--- src/rtl/cga_wrf_pkg.sv ---
// Shared types and sizes for the working-register-file write scheduler.
// Imported by the per-port queue and the scheduler top.
package cga_wrf_pkg;

   localparam int NREG   = 16;
   localparam int DW     = 16;
   localparam int AW     = 4;
   localparam int QDEPTH = 2;

   typedef enum logic [1:0] {
      PORT_ALU,
      PORT_LD,
      PORT_SC,
      PORT_NONE
   } portSelT;

   typedef struct packed {
      logic [AW-1:0] wa;
      logic [DW-1:0] wd;
   } wrEntryT;

   function automatic logic [NREG-1:0] oneHot(input logic [AW-1:0] wa);
      oneHot     = '0;
      oneHot[wa] = 1'b1;
   endfunction

endpackage

--- src/rtl/cga_wrf_wq2.sv ---
// Small FIFO of pending register writes for one buffered port.
// A push while full is dropped; the requester sees that through full.
module cga_wrf_wq2
   import cga_wrf_pkg::*;
#(
   parameter int DEPTH = QDEPTH
)
(
   input  logic    clk,
   input  logic    rstN,
   input  logic    push,
   input  wrEntryT pushData,
   input  logic    pop,
   output wrEntryT head,
   output logic    full,
   output logic    empty
);

   localparam int PW = (DEPTH > 1) ? $clog2(DEPTH) : 1;
   localparam int CW = $clog2(DEPTH + 1);

   wrEntryT       mem [DEPTH];
   logic [PW-1:0] rdPtr;
   logic [PW-1:0] wrPtr;
   logic [CW-1:0] count;
   logic          doPush;
   logic          doPop;

   assign full   = (count == CW'(DEPTH));
   assign empty  = (count == '0);
   assign doPush = push && !full;
   assign doPop  = pop && !empty;
   assign head   = mem[rdPtr];

   function automatic logic [PW-1:0] nextPtr(input logic [PW-1:0] p);
      return (p == PW'(DEPTH - 1)) ? '0 : p + 1'b1;
   endfunction

   always_ff @(posedge clk or negedge rstN) begin
      if (!rstN) begin
         rdPtr <= '0;
         wrPtr <= '0;
         count <= '0;
      end else begin
         if (doPush) wrPtr <= nextPtr(wrPtr);
         if (doPop)  rdPtr <= nextPtr(rdPtr);
         count <= count + CW'(doPush) - CW'(doPop);
      end
   end

   // Storage needs no reset: count gates every read that matters.
   always_ff @(posedge clk) begin
      if (doPush) mem[wrPtr] <= pushData;
   end

endmodule

--- src/rtl/cga_wrf_write_sched.sv ---
// Shares the register-file write bus between ALU writeback (absolute priority)
// and the buffered load and scan ports, which alternate round-robin.
module cga_wrf_write_sched
   import cga_wrf_pkg::*;
(
   input  logic            ALUCLK,
   input  logic            RESET_N,
   input  logic            ALU_WE,
   input  logic [AW-1:0]   ALU_WA,
   input  logic [DW-1:0]   ALU_WD,
   input  logic            LD_REQ,
   input  logic [AW-1:0]   LD_WA,
   input  logic [DW-1:0]   LD_WD,
   output logic            LD_ACK,
   input  logic            SC_REQ,
   input  logic [AW-1:0]   SC_WA,
   input  logic [DW-1:0]   SC_WD,
   output logic            SC_ACK,
   output logic [DW-1:0]   RB_15_0,
   output logic [NREG-1:0] WR_15_0,
   output logic            BUSY
);

   // LD/SC handshake: an entry is taken on a rising edge with REQ && ACK.
   // ACK is simply "queue not full"; it ignores REQ and any same-edge pop.

   wrEntryT         ldHead;
   wrEntryT         scHead;
   logic            ldFull;
   logic            ldEmpty;
   logic            scFull;
   logic            scEmpty;
   logic            ldPop;
   logic            scPop;
   portSelT         grant;
   wrEntryT         grantEntry;
   portSelT         rrPtr;
   logic [NREG-1:0] wrReg;
   logic [DW-1:0]   rbReg;

   cga_wrf_wq2 #(.DEPTH(QDEPTH)) ldQueue (
      .clk      (ALUCLK),
      .rstN     (RESET_N),
      .push     (LD_REQ),
      .pushData ('{wa: LD_WA, wd: LD_WD}),
      .pop      (ldPop),
      .head     (ldHead),
      .full     (ldFull),
      .empty    (ldEmpty)
   );

   cga_wrf_wq2 #(.DEPTH(QDEPTH)) scQueue (
      .clk      (ALUCLK),
      .rstN     (RESET_N),
      .push     (SC_REQ),
      .pushData ('{wa: SC_WA, wd: SC_WD}),
      .pop      (scPop),
      .head     (scHead),
      .full     (scFull),
      .empty    (scEmpty)
   );

   // Arbitration sees only pre-edge queue state, so a fresh entry waits a cycle.
   always_comb begin
      grant      = PORT_NONE;
      grantEntry = '0;
      if (ALU_WE) begin
         grant      = PORT_ALU;
         grantEntry = '{wa: ALU_WA, wd: ALU_WD};
      end else if (!ldEmpty && (scEmpty || rrPtr == PORT_LD)) begin
         grant      = PORT_LD;
         grantEntry = ldHead;
      end else if (!scEmpty) begin
         grant      = PORT_SC;
         grantEntry = scHead;
      end
   end

   assign ldPop = (grant == PORT_LD);
   assign scPop = (grant == PORT_SC);

   always_ff @(posedge ALUCLK or negedge RESET_N) begin
      if (!RESET_N) begin
         wrReg <= '0;
         rbReg <= '0;
         rrPtr <= PORT_LD;
      end else begin
         if (grant != PORT_NONE) begin
            wrReg <= oneHot(grantEntry.wa);
            rbReg <= grantEntry.wd;
         end else begin
            wrReg <= '0;
         end
         if (grant == PORT_LD)      rrPtr <= PORT_SC;
         else if (grant == PORT_SC) rrPtr <= PORT_LD;
      end
   end

   assign WR_15_0 = wrReg;
   assign RB_15_0 = rbReg;
   assign LD_ACK  = !ldFull;
   assign SC_ACK  = !scFull;
   // Empty flags come straight from the queue count flops.
   assign BUSY    = !(ldEmpty && scEmpty);

endmodule

--- config.mk ---
export PLATFORM = ihp-sg13g2
export DESIGN_NAME = cga_wrf_write_sched
export DESIGN_NICKNAME = d
export VERILOG_FILES = /design/src/rtl/cga_wrf_pkg.sv /design/src/rtl/cga_wrf_wq2.sv /design/src/rtl/cga_wrf_write_sched.sv
export SDC_FILE = /design/constraint.sdc
export NUM_CORES = 1
export LEC_CHECK = 0
export ABC_AREA = 1
export BUFFER_PORTS_ARGS = -buffer_cell sg13g2_buf_2
export CAP_MARGIN = 20
export CORE_MARGIN = 20
export CORE_UTILIZATION = 54
export CTS_CLUSTER_SIZE = 4
export DETAILED_ROUTE_END_ITERATION = 7
export PLACE_DENSITY = 0.79
export SYNTH_ARGS = -nofsm -noshare
export SYNTH_HDL_FRONTEND = slang
export SYNTH_SLANG_ARGS = --single-unit
--- constraint.sdc ---
create_clock -name ALUCLK -period 2.6 [get_ports ALUCLK]
set_clock_uncertainty 0.05 [all_clocks]
set_input_delay 0.13 -clock ALUCLK [delete_from_list [all_inputs] [get_ports ALUCLK]]
set_output_delay 0.13 -clock ALUCLK [all_outputs]
set_load 0.01 [all_outputs]
==> metrics.txt, run 1 <==
status complete, but fails checks; failing checks max-fanout violations; Fillers between 700 and 800; Critical Path Sink ldQueue.mem[0][7]; total gr overflow 0; # H-tree levels 5; Pwr per Cell Area 552.7 mW/mm^2; Site Rows 35; Synth Flop Type dfrbpq_1; ratio of cells with drive above 1 in the final layout 17.41%; Critical R2R Capture ldQueue.mem[0][7]; Worst Path Required approximately 2800 ps; Netlist cell types 22; router iterations before antenna repair 4; Crit. End Element register; most frequent cell after synthesis nand2_1; Yosys Warn Count 1; CP bufs+invs 6; pin count of the biggest net entering global routing 17; DRT iter0 DRCs 304; core area 0.01804 sq mm; Max VDD drop 13920 uV; CP max-delay cell dfrbpq_1; clock sinks 122; RePlAce Congestion 0.5598; Tapcells 0; Detailed Place HPWL 15.54 mm; cts bufs inserted 49; Worst path depth 11; final cell count without fillers between 900 and 1000; vias per cell 5.345; final hold vios 0; wire per inst 23.03 microns; max-fanout violation count 1; critical path class reg -> reg; vias in the first global route 5070; routed via count 5003; GRT Util Overall 9.376%; Mapped Area between 0.01 and 0.015 sq mm; max-slew violations 0; fmax 640.6 MHz; hold crit path type in -> reg; initial core utilization 56.02%; crit share post-route between 60% and 70%; TritonCTS clock tree done; footprint of the multi-input gates 0.003502 sq mm; wire length of the first global-routing pass 33.38 mm; worst r2r path cells 11; CP cell instances inv_1 > nand2_1 > nand2_1 > inv_1 > nand2b_1 > buf_1 > buf_1 > buf_1 > buf_1 > nand2_1 > o21ai_1; cell taking the most area after synthesis dfrbpq_1; Leakage 378.4 nW; detailed-route DRC error count 0; Mean Syn Cell Area 16.11 sq um; delay-heaviest family, CP buffers and inverters; FF-to-FF Start ldQueue.count[0]; CP most frequent cell buf_1; Synth area leaders dfrbpq_1, nand2_1, o21ai_1; post-synth top area share 59.16%; crit-path max cell delay 220 ps; reg-to-reg setup timing slack 1040 ps; Clock Latency Late Sink approximately 420 ps; antenna cells 0; Die X 176.8 microns; number of max-cap violations 0; Slew @ Worst Pin 258.9 ps; die area about 0.031 sq mm; initial antenna violation count 0; register area share after synthesis 59.16%; CTS Buffer Depth 3; final setup TNS 0 ps; FF+latch count, synth 122; die height 176.8 microns; Tmin final 1561 ps; Clock transition at path regs 40 ps; CP Launch Type register; RSZ-0062 raised after global routing false; number of port buffers between 90 and 100; critical path arrival 1790 ps; Nets about 1000; max_slew headroom about nine tenths; critical path launch point ldQueue.count[0]; final WL 21.55 mm; Post-CTS Setup Inserts 0; CP Max Fanout 8; Total Power ~7.5 mW; Cells after Synth 627; Post-synth top cells nand2_1, dfrbpq_1, o21ai_1; Antenna Nets Post-Route 0; clock root cell buf_4; Layout area overhead 33.66%; Cells after DPL 821; I/O pin cnt 100; FF+latch area 0.005977 sq mm; final setup vio count 0
state kept, by name (all words and copies together), names as in the netlist:
register,cells
ldQueue.mem,40
scQueue.mem,40
RB_15_0,16
WR_15_0,16
ldQueue.count,2
rrPtr,2
scQueue.count,2
ldQueue.rdPtr,1
ldQueue.wrPtr,1
scQueue.rdPtr,1
scQueue.wrPtr,1
metal layers:
metal	wire, microns	up-vias	share of wire, %	track usage (%)
Metal1	-	2611	-	-
Metal2	12020	2267	56	25.62
Metal3	8676	125	40	13.09
Metal4	857	0	4.0	0.3652
Metal5	0	-	0	0
worst min-delay path by stage:
stage	from	end	cells after the start	slack, ps
after floorplan	RESET_N	RB_15_0[0]	0	180
after global placement	ldQueue.mem[0][7]	ldQueue.mem[0][7]	2	230
after detailed placement	ldQueue.mem[0][11]	ldQueue.mem[0][11]	2	230
after CTS	ALU_WA[0]	WR_15_0[3]	6	30
after global routing	RESET_N	WR_15_0[2]	2	50
final	ALU_WA[0]	WR_15_0[1]	6	40
kinds of logic (layout without fill, tap and decap cells):
family                    after synthesis  count (layout)  synth area share (%)
DFF                                   122             122                 59.16
xor gates and xnor gates               10              10                 1.437
buffers and inverters                  91             321                 6.106
AOI/OAI and AO/OA                     114             114                 10.36
other                                   1              80               0.07184
and+or+nand+nor                       289             289                 22.86
stage by stage:
stage	hold WS [ps]	utilization [%]	setup slack (ps)	area, sq um
final	42.86	74.87	1039	13500
after global routing	45.48	74.87	912.6	13500
after CTS	27.35	74.87	1097	13500
after detailed placement	229.0	64.51	1124	11630
after global placement	226.6	64.51	1206	11630
after floorplan	177.0	-	1544	10680
power breakdown:
group	switching, mW	internal [mW]
logic	1.13	0.823
registers	0.315	3.73
clock network	0.543	0.918
total	1.99	5.47
cell type report:
class	instances	share of cell area [%]
multi-input cells	413	25.93
repair buffers	207	16.49
tie cells	80	4.300
inverters	59	2.432
clock inverters	6	0.2419
clock buffers	49	6.342
flip-flops and latches	122	44.26
repair_timing:
| action | in CTS | in global routing |
|---|---|---|
| hold endpoints to repair | 104 | 0 |
| hold buffers | 60 | 0 |
| resized for setup | 0 | 0 |
layout by cell type, fill, tap and decap left out, types with 16 or more instances in the layout:
cell / Yosys / routed
buf_4: 0 / 33
o21ai_1: 88 / 88
dfrbpq_1: 122 / 122
nor2_1: 18 / 18
inv_1: 55 / 61
tiehi: 1 / 80
buf_2: 4 / 99
buf_1: 25 / 48
a21oi_1: 19 / 19
nand2b_1: 33 / 33
dlygate4sd3_1: 0 / 60
buf_8: 3 / 16
nand2_1: 180 / 180
nand3_1: 18 / 18
nor2b_1: 20 / 20
tightest hold or removal path: cells and delay by family:
family	cells	cell delay [ps]
simple gates	5	280
buf+inv	1	60
(Power assumes the default switching activity.)
==> run 2: changes to the inputs <==
==> constraint.sdc (replaced) <==
create_clock -name ALUCLK -period 1.6 [get_ports ALUCLK]
set_clock_uncertainty 0.05 [all_clocks]
set_input_delay 0.08 -clock ALUCLK [delete_from_list [all_inputs] [get_ports ALUCLK]]
set_output_delay 0.08 -clock ALUCLK [all_outputs]
set_load 0.01 [all_outputs]
==> metrics.txt, run 2 (synthesis gave the netlist of run 1 again) <==
die area 0.03125 sq mm (unchanged); TritonCTS clock tree done (unchanged); hold crit path type in -> reg (unchanged); Regs by FF count ldQueue.mem (40), scQueue.mem (40) (unchanged); detailed-route DRC error count 0 (unchanged); Leakage 377.1 nW (was 378.4 nW); antenna cells 0 (unchanged); crit share post-route 93.63% (was 60.04%); critical path arrival 1730 ps (was 1790 ps); Clock Power Share 19.6% (about the same); RSZ-0062 raised after global routing false (unchanged); Fin Hold WS 50.87 ps (was 42.86 ps); final setup TNS 0 ps (unchanged); Detailed Place HPWL 15.36 mm (was 15.54 mm); failing checks max-fanout violations (unchanged); Fillers 771 (was 791); status complete, but fails checks (unchanged); max_slew headroom 90.29% (was 89.67%); Slew @ Worst Pin 243.5 ps (was 258.9 ps); clock sinks 122 (unchanged); fmax 667.5 MHz (was 640.6 MHz); number of port buffers 99 (unchanged); initial core utilization 56.02% (unchanged); die height 176.8 microns (unchanged); final WL 20.90 mm (was 21.55 mm); CP cell instances nor2_2 > nor2_1 > nor2b_2 > nor2_2 > nand2_1 > nor2b_2 > nand2_2 > dlygate4sd3_1 > nor2_1 (was inv_1 > nand2_1 > nand2_1 > inv_1 > nand2b_1 > buf_1 > buf_1 > buf_1 > buf_1 > nand2_1 > o21ai_1); wire length of the first global-routing pass 32.93 mm (was 33.38 mm); Seq pwr share 53.9% (was 54.3%); total gr overflow 0 (unchanged); CP Max Fanout 6 (was 8); power share of the combinational group 26.5% (was 26.2%); DP Worst Slack 259.2 ps (was 1124 ps); Nets 1009 (was 997); switching pwr 3.211 mW (was 1.988 mW); GRT Util Overall 9.144% (was 9.376%); I/O pin cnt 100 (unchanged); most common cell after layout, fill and taps aside nand2_1 (unchanged); Max VDD drop 11150 uV (was 13920 uV); Crit. End Element register (unchanged); Pwr per Cell Area 891.6 mW/mm^2 (was 552.7 mW/mm^2); final hold vios 0 (unchanged); Worst Path Required 1840 ps (was 2830 ps); RePlAce Congestion 0.5634 (was 0.5598); cts bufs inserted 49 (unchanged); Tapcells 0 (unchanged); final setup vio count 0 (unchanged); Site Rows 35 (unchanged); P_int 8.988 mW (was 5.475 mW); pin count of the biggest net entering global routing 17 (unchanged); CP bufs+invs 1 (was 6); wire per inst 22.04 microns (was 23.03 microns); max-fanout violation count 1 (unchanged); Tmin final 1498 ps (was 1561 ps); vias per cell 5.237 (was 5.345); router iterations before antenna repair 4 (unchanged); Antenna Nets Post-Route 0 (unchanged); number of max-cap violations 0 (unchanged); critical path class reg -> reg (unchanged); CP Launch Type register (unchanged); Clock transition at path regs 40 ps (about the same); clock root cell buf_4 (unchanged); core area 0.01804 sq mm (unchanged); max-slew violations 0 (unchanged); crit-path max cell delay 420 ps (was 220 ps); worst setup margin 101.9 ps (was 1039 ps); CP max-delay cell dlygate4sd3_1 (was dfrbpq_1); delay-heaviest family, CP simple AND/OR/NAND/NOR gates (was buffers and inverters); # H-tree levels 5 (unchanged); vias in the first global route 5089 (was 5070); CTS Buffer Depth 3 (unchanged); Clock Latency Late Sink 420 ps (about the same); Switching Fraction 26.32% (was 26.64%); final cell count without fillers 948 (was 936); commonest non-fill, non-tap cells in the layout nand2_1, dfrbpq_1, buf_2, o21ai_1, tiehi (unchanged); initial antenna violation count 0 (unchanged); Die X 176.8 microns (unchanged); Layout area overhead 35.43% (was 33.66%); routed via count 4965 (was 5003); DRT iter0 DRCs 196 (was 304); Cells after DPL 825 (was 821); ratio of cells with drive above 1 in the final layout 17.93% (was 17.41%)
-- run 2: layer usage --
layer / GRT usage [%] / vias to the layer above / wire, microns
Metal1: - / 2653 / -
Metal2: 24.65 / 2196 / 11760
Metal3: 13.18 / 116 / 8492
Metal4: 0.1607 / 0 / 640
Metal5: 0 / - / 0
-- run 2: final timing paths --
| check | slack, ps | end | depth (start not counted) | from |
|---|---|---|---|---|
| max | 100 | WR_15_0[11] | 9 | scQueue.count[0] |
| max reg2reg | 100 | WR_15_0[11] | 9 | scQueue.count[0] |
| min in group asynchronous | 230 | RB_15_0[13] | 2 | RESET_N |
| min reg2reg | 240 | ldQueue.mem[0][7] | 2 | ldQueue.mem[0][7] |
| min | 50 | WR_15_0[0] | 5 | ALU_WA[2] |
| max in group asynchronous | 810 | scQueue.count[0] | 4 | RESET_N |
-- run 2: timing repair --
action	in CTS	in global routing
setup endpoints to repair	0	5
resized for setup	0	6
setup buffers	0	0
endpoints found under the hold margin	118	0
hold buffers	68	0
-- run 2: per-stage QoR --
stage / cell area [sq um] / total power [mW] / util [%]
2_1_floorplan: 10680 / 8.530 / -
3_3_place_gp: 11670 / 9.483 / 64.69
3_5_place_dp: 11670 / 9.627 / 64.69
4_1_cts: 13670 / 12.17 / 75.77
5_1_grt: 13680 / 12.86 / 75.87
6_report: 13680 / 12.20 / 75.87
-- run 2: power by group through the flow --
stage | combinational, mW | sequential (mW) | clock, mW
final | 3.23 | 6.58 | 2.39
after detailed placement | 3.01 | 6.61 | 0
after CTS | 3.20 | 6.58 | 2.40
after global placement | 2.90 | 6.59 | 0
after global routing | 3.61 | 6.68 | 2.58
after floorplan | 2.04 | 6.49 | 0
-- run 2: tightest hold or removal path, stage by stage --
cell and delay (ps):
buf_2 60, nand2b_1 70, nand3_1 180, nand3_1 80, nor2b_1 30
-- run 2: area by class of cell --
type	instances	area, sq um	area share, %
Clock buffer	49	856.4	6.259
Sequential cell	122	5977	43.68
Inverter	59	332.0	2.427
Clock inverter	6	32.66	0.2387
Tie cell	80	580.6	4.243
Timing Repair Buffer	219	2395	17.50
Multi-Input combinational cell	413	3509	25.65
